`src/rtl/mpu_seq_pkg.sv`:
```
// Shared encodings for the MPU6050 sample sequencer: I2C byte-engine commands,
// sequencer FSM states and the MPU register map entries used by the sequencer.
package mpu_seq_pkg;

    typedef enum logic [2:0] {
        CMD_START     = 3'd0,
        CMD_WRITE     = 3'd1,
        CMD_READ_ACK  = 3'd2,
        CMD_READ_NACK = 3'd3,
        CMD_STOP      = 3'd4
    } i2c_cmd_t;

    // INIT_ISSUE must stay first so the reset encoding is zero
    typedef enum logic [2:0] {
        INIT_ISSUE,
        INIT_WAIT,
        IDLE,
        RD_ISSUE,
        RD_WAIT,
        ABORT_STOP,
        ABORT_WAIT,
        SEND
    } seq_state_t;

    localparam logic [7:0] PWR_MGMT_1   = 8'h6B;
    localparam logic [7:0] ACCEL_XOUT_H = 8'h3B;
    localparam int unsigned MAX_BURST   = 16;

    function automatic logic is_read_cmd(input i2c_cmd_t c);
        return (c == CMD_READ_ACK) || (c == CMD_READ_NACK);
    endfunction

endpackage

```
`src/rtl/seq_period_timer.sv`:
```
// Free-running 0..PERIOD-1 counter; tick is a combinational one-cycle pulse at the
// terminal count. No backpressure: ticks are never held or queued.
module seq_period_timer #(
    parameter int unsigned PERIOD = 2500000
) (
    input  logic dev_clk,
    input  logic rst,
    output logic tick
);

    localparam int unsigned CW = (PERIOD > 1) ? $clog2(PERIOD) : 1;
    localparam logic [CW-1:0] LAST = CW'(PERIOD - 1);

    logic [CW-1:0] cnt;

    always_ff @(posedge dev_clk or posedge rst) begin
        if (rst) begin
            cnt <= '0;
        end else if (cnt == LAST) begin
            cnt <= '0;
        end else begin
            cnt <= cnt + 1'b1;
        end
    end

    assign tick = (cnt == LAST);

endmodule

```
`src/rtl/mpu_sample_sequencer.sv`:
```
// Wakes the MPU6050, then per tick burst-reads BURST_LEN bytes and frames them to the UART.
// One I2C command outstanding; cmd/tx outputs are registered and held until handshake.
module mpu_sample_sequencer
    import mpu_seq_pkg::*;
#(
    parameter logic [6:0]  SLAVE_ADDR    = 7'h68,
    parameter logic [7:0]  PWR_REG       = PWR_MGMT_1,
    parameter logic [7:0]  PWR_VAL       = 8'h00,
    parameter logic [7:0]  START_REG     = ACCEL_XOUT_H,
    parameter int unsigned BURST_LEN     = 6,
    parameter int unsigned SAMPLE_PERIOD = 2500000,
    parameter logic [7:0]  FRAME_HDR     = 8'hA5
) (
    input  logic        dev_clk,
    input  logic        rst,
    input  logic        enable,
    output logic        i2c_cmd_valid,
    input  logic        i2c_cmd_ready,
    output logic [2:0]  i2c_cmd,
    output logic [7:0]  i2c_wdata,
    input  logic        i2c_rsp_valid,
    input  logic [7:0]  i2c_rsp_data,
    input  logic        i2c_rsp_nack,
    output logic        tx_valid,
    output logic [7:0]  tx_data,
    input  logic        tx_ready,
    output logic        init_done,
    output logic        err_nack,
    output logic        overrun,
    output logic [15:0] sample_count
);

    // READ list: 0 START, 1 addr+W, 2 START_REG, 3 START, 4 addr+R, then reads, then STOP
    localparam logic [4:0] NACK_STEP = 5'(BURST_LEN + 4);
    localparam logic [4:0] LAST_BYTE = 5'(BURST_LEN);

    seq_state_t state;
    i2c_cmd_t   cur_cmd;
    i2c_cmd_t   nxt_cmd;
    logic [7:0] nxt_wdata;
    logic [4:0] step;
    logic [3:0] rd_idx;
    logic [4:0] tx_idx;
    logic [7:0] burst_buf [MAX_BURST];
    logic       tick;

    seq_period_timer #(
        .PERIOD (SAMPLE_PERIOD)
    ) u_timer (
        .dev_clk (dev_clk),
        .rst     (rst),
        .tick    (tick)
    );

    assign i2c_cmd = cur_cmd;

    // Command list decode; ABORT_STOP falls through to the STOP default
    always_comb begin
        nxt_cmd   = CMD_STOP;
        nxt_wdata = 8'h00;
        if (state == INIT_ISSUE) begin
            case (step)
                5'd0: nxt_cmd = CMD_START;
                5'd1: begin nxt_cmd = CMD_WRITE; nxt_wdata = {SLAVE_ADDR, 1'b0}; end
                5'd2: begin nxt_cmd = CMD_WRITE; nxt_wdata = PWR_REG; end
                5'd3: begin nxt_cmd = CMD_WRITE; nxt_wdata = PWR_VAL; end
                default: nxt_cmd = CMD_STOP;
            endcase
        end else if (state == RD_ISSUE) begin
            case (step)
                5'd0: nxt_cmd = CMD_START;
                5'd1: begin nxt_cmd = CMD_WRITE; nxt_wdata = {SLAVE_ADDR, 1'b0}; end
                5'd2: begin nxt_cmd = CMD_WRITE; nxt_wdata = START_REG; end
                5'd3: nxt_cmd = CMD_START;
                5'd4: begin nxt_cmd = CMD_WRITE; nxt_wdata = {SLAVE_ADDR, 1'b1}; end
                default: begin
                    if (step < NACK_STEP) begin
                        nxt_cmd = CMD_READ_ACK;
                    end else if (step == NACK_STEP) begin
                        nxt_cmd = CMD_READ_NACK;
                    end else begin
                        nxt_cmd = CMD_STOP;
                    end
                end
            endcase
        end
    end

    always_ff @(posedge dev_clk or posedge rst) begin
        if (rst) begin
            state         <= INIT_ISSUE;
            cur_cmd       <= CMD_START;
            step          <= '0;
            rd_idx        <= '0;
            tx_idx        <= '0;
            i2c_cmd_valid <= 1'b0;
            i2c_wdata     <= '0;
            tx_valid      <= 1'b0;
            tx_data       <= '0;
            init_done     <= 1'b0;
            err_nack      <= 1'b0;
            overrun       <= 1'b0;
            sample_count  <= '0;
            for (int i = 0; i < MAX_BURST; i++) begin
                burst_buf[i] <= '0;
            end
        end else begin
            if (tick && enable && (state != IDLE)) begin
                overrun <= 1'b1;
            end
            case (state)
                IDLE: begin
                    if (tick && enable) begin
                        step   <= '0;
                        rd_idx <= '0;
                        state  <= init_done ? RD_ISSUE : INIT_ISSUE;
                    end
                end
                // Load the command one cycle, then hold it until accepted
                INIT_ISSUE, RD_ISSUE, ABORT_STOP: begin
                    if (!i2c_cmd_valid) begin
                        i2c_cmd_valid <= 1'b1;
                        cur_cmd       <= nxt_cmd;
                        i2c_wdata     <= nxt_wdata;
                    end else if (i2c_cmd_ready) begin
                        i2c_cmd_valid <= 1'b0;
                        state <= (state == INIT_ISSUE) ? INIT_WAIT :
                                 (state == RD_ISSUE)   ? RD_WAIT   : ABORT_WAIT;
                    end
                end
                INIT_WAIT, RD_WAIT: begin
                    if (i2c_rsp_valid) begin
                        if ((cur_cmd == CMD_WRITE) && i2c_rsp_nack) begin
                            err_nack <= 1'b1;
                            state    <= ABORT_STOP;
                        end else if (cur_cmd == CMD_STOP) begin
                            if (state == INIT_WAIT) begin
                                init_done <= 1'b1;
                                state     <= IDLE;
                            end else begin
                                tx_valid <= 1'b1;
                                tx_data  <= FRAME_HDR;
                                tx_idx   <= '0;
                                state    <= SEND;
                            end
                        end else begin
                            if (is_read_cmd(cur_cmd)) begin
                                burst_buf[rd_idx] <= i2c_rsp_data;
                                rd_idx            <= rd_idx + 4'd1;
                            end
                            step  <= step + 5'd1;
                            state <= (state == INIT_WAIT) ? INIT_ISSUE : RD_ISSUE;
                        end
                    end
                end
                ABORT_WAIT: begin
                    if (i2c_rsp_valid) begin
                        state <= IDLE;
                    end
                end
                SEND: begin
                    if (tx_ready) begin
                        if (tx_idx == LAST_BYTE) begin
                            tx_valid     <= 1'b0;
                            sample_count <= sample_count + 16'd1;
                            state        <= IDLE;
                        end else begin
                            tx_data <= burst_buf[tx_idx[3:0]];
                            tx_idx  <= tx_idx + 5'd1;
                        end
                    end
                end
                default: state <= IDLE;
            endcase
        end
    end

endmodule

```
`config.mk`:
```
export PLATFORM = asap7
export DESIGN_NAME = mpu_sample_sequencer
export DESIGN_NICKNAME = d
export VERILOG_FILES = /design/src/rtl/mpu_seq_pkg.sv /design/src/rtl/seq_period_timer.sv /design/src/rtl/mpu_sample_sequencer.sv
export SDC_FILE = /design/constraint.sdc
export NUM_CORES = 1
export LEC_CHECK = 0
export BUFFER_PORTS_ARGS = -buffer_cell BUFx4_ASAP7_75t_R
export CAP_MARGIN = 40
export CORE_ASPECT_RATIO = 1.2
export CORE_MARGIN = 2.5
export CORE_UTILIZATION = 40
export CORNER = BC
export DETAILED_ROUTE_END_ITERATION = 6
export PLACE_DENSITY = 0.64
export RECOVER_POWER = 50
export REMOVE_ABC_BUFFERS = 1
export SYNTH_ARGS = -nofsm -noshare
export SYNTH_HDL_FRONTEND = slang
export SYNTH_HIERARCHICAL = 1
export SYNTH_MINIMUM_KEEP_SIZE = 0
export SYNTH_SLANG_ARGS = --single-unit
```
`constraint.sdc`:
```
# times in ps, capacitances in fF
create_clock -name dev_clk -period 400 [get_ports dev_clk]
set_input_delay 20 -clock dev_clk [delete_from_list [all_inputs] [get_ports dev_clk]]
set_output_delay 20 -clock dev_clk [all_outputs]
set_load 1 [all_outputs]
```
* Word level (Yosys, flattened, before mapping)
Index checks and enable logic that the tools add are counted.
** Cells by class
- Eq/ne operators :: 32
- Add/sub/neg operators :: 5
- Muxes and demuxes :: 66
- Reductions and logical operators :: 24
- $lt $le $gt $ge :: 4
- Bitwise operators :: 5
** Operator list (number)
- $bwmux W128 :: 1
- $mux W8 :: 11
- $mux W5 :: 10
- $mux W3 :: 15
- $bmux W8 S4 :: 1
- $demux W8 S4 :: 1
- $pmux W8 S2 :: 2
- $ne A2 B2 Y1 const B :: 13
- $pmux W8 S3 :: 1
- $add A22 B1 Y22 const B :: 1
- $eq A22 B22 Y1 const B :: 1
- $mux W22 :: 1
- $reduce_and A7 Y1 :: 3
- $mux W4 :: 5
- $pmux W5 S2 :: 2
- $add A16 B1 Y16 const B :: 1
- $eq A3 B3 Y1 const B :: 5
- $pmux W3 S5 :: 1
- $reduce_and A5 Y1 :: 3
- $eq A3 B2 Y1 const B :: 4
- $pmux W3 S2 :: 2
- $add A5 B1 Y5 const B :: 2
- $eq A5 B2 Y1 const B :: 2
- $eq A5 B3 Y1 const B :: 2
- 24 further kinds :: 46
** Storage, ports and cells
- Output and inout bits :: 40
- Register bits :: 207

* Logic depth before layout (Yosys ltp)
- Depth after elaboration :: 7
- Mapped depth :: 10
- Depth with buffers taken out :: 8

* Hierarchy
The synthesis kept the hierarchy.
** By module, submodules not included
- mpu_sample_sequencer :: area an instance 143.948 um^2, cells an instance 996, times used 1
- seq_period_timer :: area an instance 16.300 um^2, cells an instance 97, times used 1

* Worst setup path after synthesis
Ideal clock, no wire load.
- Path kind :: reg2reg
- Start :: register u_timer.cnt[0]
- End :: register step[3]
- Stages on the path, launching flop included :: 11
- Data arrival time :: 289.5 ps
- Path slack :: 95.6 ps
- Cell sequence :: DFFASRHQNx1 -> OR5x1 -> BUFx6f -> NOR2x1 -> AND4x1 -> BUFx2 -> AND5x2 -> AO31x2 -> AND3x1 -> XNOR2x2 -> NOR2x1
** Between the ends
- Cells in the longest elaborated chain, start to end :: 4
** RTL lines
- start: declaration :: line seq_period_timer.sv:14 : logic [CW-1:0] cnt;
- start signal: assignment :: line seq_period_timer.sv:22 : cnt <= cnt + 1'b1;
- $eq A22 B22 Y1 :: line seq_period_timer.sv:26 : assign tick = (cnt == LAST);
- net tick :: line mpu_sample_sequencer.sv:45 : logic tick;
- $logic_and A1 B1 Y1 :: line mpu_sample_sequencer.sv:113 : if (tick && enable) begin
- $ne A2 B2 Y1 (no source line)
- $reduce_and A5 Y1 (no source line)
- end signal: assignment :: line mpu_sample_sequencer.sv:151 : step <= step + 5'd1;
- end: declaration :: line mpu_sample_sequencer.sv:41 : logic [4:0] step;
The timed path passes the listed nets, and every way through them passes these cells.
A chain may end at the register's enable or synchronous reset.

* Worst setup path in the final report
Same ends and word-level chain as after synthesis.

==> out/results.md <==
| Stage | Result | Reported |
| --- | --- | --- |
| finish | Diode count | 0 |
| routing | Vias/cell | 7.23 |
| sta | Worst Clk Skew | 5.93 ps |
| finish | Footprint of the multi-input gates | 71.4 um^2 |
| yosys | Synthesized flop and latch total | 204 |
| setup path | Launch point of the worst path | u_timer/cnt[0]$_DFF_PP0_ |
| yosys | Area of the mapped netlist | 160 um^2 |
| clock network | Post-cts sizing count | 0 |
| routing | Router iterations before antenna repair | 4 |
| outcome | Run status | complete, but fails checks |
| clock network | Cts bufs inserted | 13 |
| routing | DR vias | 10,773 |
| clock network | Maximum buffer depth of the clock tree | 3 |
| yosys | Share of the yosys chip area belonging to registers | 0.483 |
| clock network | CTS tree | built |
| floorplan | DIE HEIGHT | 26.9 um |
| floorplan | Die extent in x | 23.3 um |
| yosys | Number of instances in the synthesized netlist | 1,093 |
| sta | Final Hold Fails | 0 |
| setup path | Setup CP Type | flip-flop to flip-flop |
| finish | Most used cells in the layout excluding fill and tap cells | 204 x DFFASRHQNx1_ASAP7_75t_R, 204 x TIEHIx1_ASAP7_75t_R, 159 x NAND2x1_ASAP7_75t_R |
| placement | Quantity of I/O buffers inserted on ports | 53 |
| sta | Number of max-slew violations in the final report | 50 |
| placement | Inst Count DP | 1,451 |
| setup path | CP Data Arrival Time | 350 ps |
| outcome | Failing checks | capacitance limit, slew limit |
| floorplan | Placement Rows | 80 |
| power and ir drop | Peak ir drop on the vdd network | 4.39 mV |
| power and ir drop | Power density normalized to cell area | 12,400 nW/um^2 |
| sta | Period utilization | 0.759 |
| routing | Count of unresolved DRC violations after routing | 0 |
| global route | Maximum number of pins on one net before global-route repair | 78 |
| yosys | Cell variety after synth | 44 |
| sta | Post-Route Setup TNS | 0 ps |
| clock network | Root Buffer | BUFx8_ASAP7_75t_R |
| sta | Period minus WS final | 304 ps |
| global route | Sum of overflow across all layers after global routing | 0 |
| finish | Area growth, synth to finish | 12.8% |
| routing | Routed length on M3 | 1840 um |
| setup path | Reg-to-Reg End | step[3]$_DFFE_PP0P_ |
| sta | Worst-Margin Slew | 360 ps |
| setup path | R2R Path Start | u_timer/cnt[0]$_DFF_PP0_ |
| floorplan | Die area | 627 um^2 |
| global route | Overall global routing resource usage | 0.0643 |
| finish | Proportion of layout cells with a drive suffix above 1 | 0.305 |
| floorplan | Placeable core region | 393 um^2 |
| setup path | Worst Setup Start Kind | flip-flop |
| placement | Routability cong. | 0.561 |
| job | Count of maximum capacitance violations | 1 |
| yosys | Yosys warning count | 33 |
| finish | Number of nets in the final layout | 1,339 |
| yosys | Average instance area after synthesis | 0.147 um^2 |
| setup path | Critical-path cell with the highest stage delay | DFFASRHQNx1_ASAP7_75t_R |
| setup path | Largest stage delay, worst path | 54 ps |
| routing | Routed wire per std cell | 2.31 um |
| finish | Fillers | 2,023 |
| min path | Hold crit path type | input pin to flip-flop |
| routing | Total Routed Length | 3440 um |
| floorplan | Starting density of the core | 0.408 |
| sta | Worst slew margin relative to its limit | -0.126 |
| power and ir drop | Leakage | 101 nW |
| routing | Highest layer used for signal routing | M5 |
| clock network | Clock slew at reported path FFs | 14 ps |
| finish | Seq. cell area | 77.3 um^2 |
| clock network | Max H-tree Level | 1 |
| floorplan | I/O pins | 55 |
| clock network | Clock sink count | 204 |
| clock network | Insertion delay to the later sink of the worst-skew pair | 61 ps |
| setup path | Total buffers and inverters traversed by the critical path | 0 |
| setup path | CP Depth | 8 |
| setup path | Worst Reg2Reg Path Length in Cells | 8 |
| setup path | Critical Path End Type | flip-flop |
| global route | Vias in the first global route | 9,572 |
| sta | RSZ-0062 raised after global routing | false |
| setup path | Crit path max fanout | 8 |
| global route | First-pass GRT wire length | 5290 um |
| placement | Dpl hpwl | 2320 um |
| setup path | Top cell family by delay on the critical path | simple AND/OR/NAND/NOR gates |
| finish | Post-route non-filler standard cell count | 1,490 |
| routing | Number of routed nets with antenna violations | 0 |
| sta | Maximum achievable frequency | 3.29 GHz |
| setup path | Cell repeated most along the worst path | NOR2x1_ASAP7_75t_R |
| sta | Final setup vio count | 0 |
| setup path | Critical path data required time | 447 ps |
| setup path | Flop-to-flop setup slack | 96 ps |
| routing | M4 WL post-DR | 217 um |
| setup path | Last element of the critical path | step[3]$_DFFE_PP0P_ |
| setup path | Cell breakdown of the critical path | OR5x1 > NOR2x1 > AND4x1 > AND5x2 > AO31x2 > AND3x1 > XNOR2x2 > NOR2x1 |
| routing | Starting DRT DRC Count | 235 |
| routing | M2 wire length | 1310 um |
==> cell usage after synthesis (all sizes together) <==
cell / number / area, um^2
TIELO: 1 / 0.0437
TIEHI: 2 / 0.0875
AO221: 3 / 0.437
XNOR2: 24 / 3.85
BUF: 69 / 6.01
AO22: 3 / 0.394
OAI21: 9 / 1.05
AOI21: 6 / 0.700
OA222: 2 / 0.350
OR3: 22 / 1.92
AND4: 16 / 1.65
OA211: 52 / 6.07
NOR3: 7 / 1.12
NAND2: 168 / 15.2
AND3: 18 / 1.59
XOR2: 9 / 1.46
OA33: 2 / 0.292
OAI22: 4 / 0.583
AO32: 6 / 0.700
OA22: 1 / 0.146
OA31: 1 / 0.219
AO21: 86 / 7.52
OR4: 14 / 1.43
OR5: 10 / 1.17
DFFASRHQN: 204 / 77.3
AO33: 2 / 0.292
OA21: 149 / 15.2
OR2: 16 / 1.40
INV: 122 / 5.37
AND2: 28 / 2.45
NOR2: 27 / 2.36
AO31: 1 / 0.233
AND5: 5 / 0.933
AOI211: 3 / 0.525
AOI22: 1 / 0.146
==> how the worst min path moves through the flow <==
stage	start	end	cells after the start
floorplan	i2c_rsp_data[0]	burst_buf[0]$_DFFE_PP0P_	1
global placement	tx_data[1]$_DFFE_PP0P_	tx_data[1]$_DFFE_PP0P_	1
detailed placement	tx_data[6]$_DFFE_PP0P_	tx_data[6]$_DFFE_PP0P_	1
CTS	i2c_rsp_data[4]	burst_buf[124]$_DFFE_PP0P_	3
global route	i2c_rsp_valid	err_nack$_DFFE_PP0P_	4
finish	i2c_rsp_data[2]	burst_buf[58]$_DFFE_PP0P_	3
==> area by class of cell <==
cell class	count	share of cell area
Sequential cell	204	0.428
Multi-Input combinational cell	695	0.395
Tie cell	205	0.0496
Timing Repair Buffer	83	0.0435
Inverter	122	0.0297
Clock buffer	20	0.0284
Tap cell	160	0.0258
Clock inverter	1	0.000403
==> tightest hold or removal path, cell delays in order <==
cell,delay [ps]
BUFx2_ASAP7_75t_R,10
BUFx4_ASAP7_75t_R,26
OA21x2_ASAP7_75t_R,20
==> metrics by stage <==
| stage | power [W] | area, um^2 | util | worst slack (ps) | hold slack, ps |
|---|---|---|---|---|---|
| CTS | 0.00224 | 181 | 0.460 | 98.3 | 0.0372 |
| global placement | 0.00161 | 174 | 0.444 | 106 | 38.9 |
| finish | 0.00224 | 181 | 0.460 | 96.3 | 2.72 |
| floorplan | 0.00142 | 163 | - | -109 | 24.9 |
| global route | 0.00230 | 181 | 0.460 | 88.5 | 1.12 |
| detailed placement | 0.00161 | 174 | 0.444 | 102 | 39.0 |
==> sequential cells by signal (all words and copies together), names as in the netlist <==
| register | count |
|---|---|
| tx_valid | 1 |
| sample_count | 16 |
| overrun | 1 |
| tx_idx | 5 |
| step | 5 |
| tx_data | 8 |
| i2c_cmd_valid | 1 |
| rd_idx | 4 |
| init_done | 1 |
| i2c_cmd | 3 |
| i2c_wdata | 5 |
| state | 3 |
| u_timer/cnt | 22 |
| burst_buf | 128 |
| err_nack | 1 |
==> power by group <==
group	total, W	switching [W]	internal, W
sequential	0.000712	0.0000649	0.000647
combinational	0.000892	0.000486	0.000406
clock	0.000631	0.000274	0.000357
==> cells by family (layout without fill, tap and decap cells) <==
family / count (synthesis) / in the layout / share of synthesized area
AOI/OAI and AO/OA: 331 / 331 / 0.218
and+or+nand+nor: 331 / 331 / 0.195
buffers and inverters: 191 / 226 / 0.0710
other: 3 / 205 / 0.000819
xor gates and xnor gates: 33 / 33 / 0.0331
DFF: 204 / 204 / 0.483
==> routing by layer <==
metal | global-route usage | vias to the layer above
M7 | 0 | -
M6 | 0 | 0
M5 | 0.00930 | 0
M4 | 0.0101 | 78
M3 | 0.143 | 509
M2 | 0.147 | 6257
M1 | - | 3929
==> what timing repair did <==
item | CTS | global route
hold buffers | 17 | 1
hold endpoints to repair | 201 | 1
setup buffers | 0 | 0
Power figures use the tool's default switching activity.
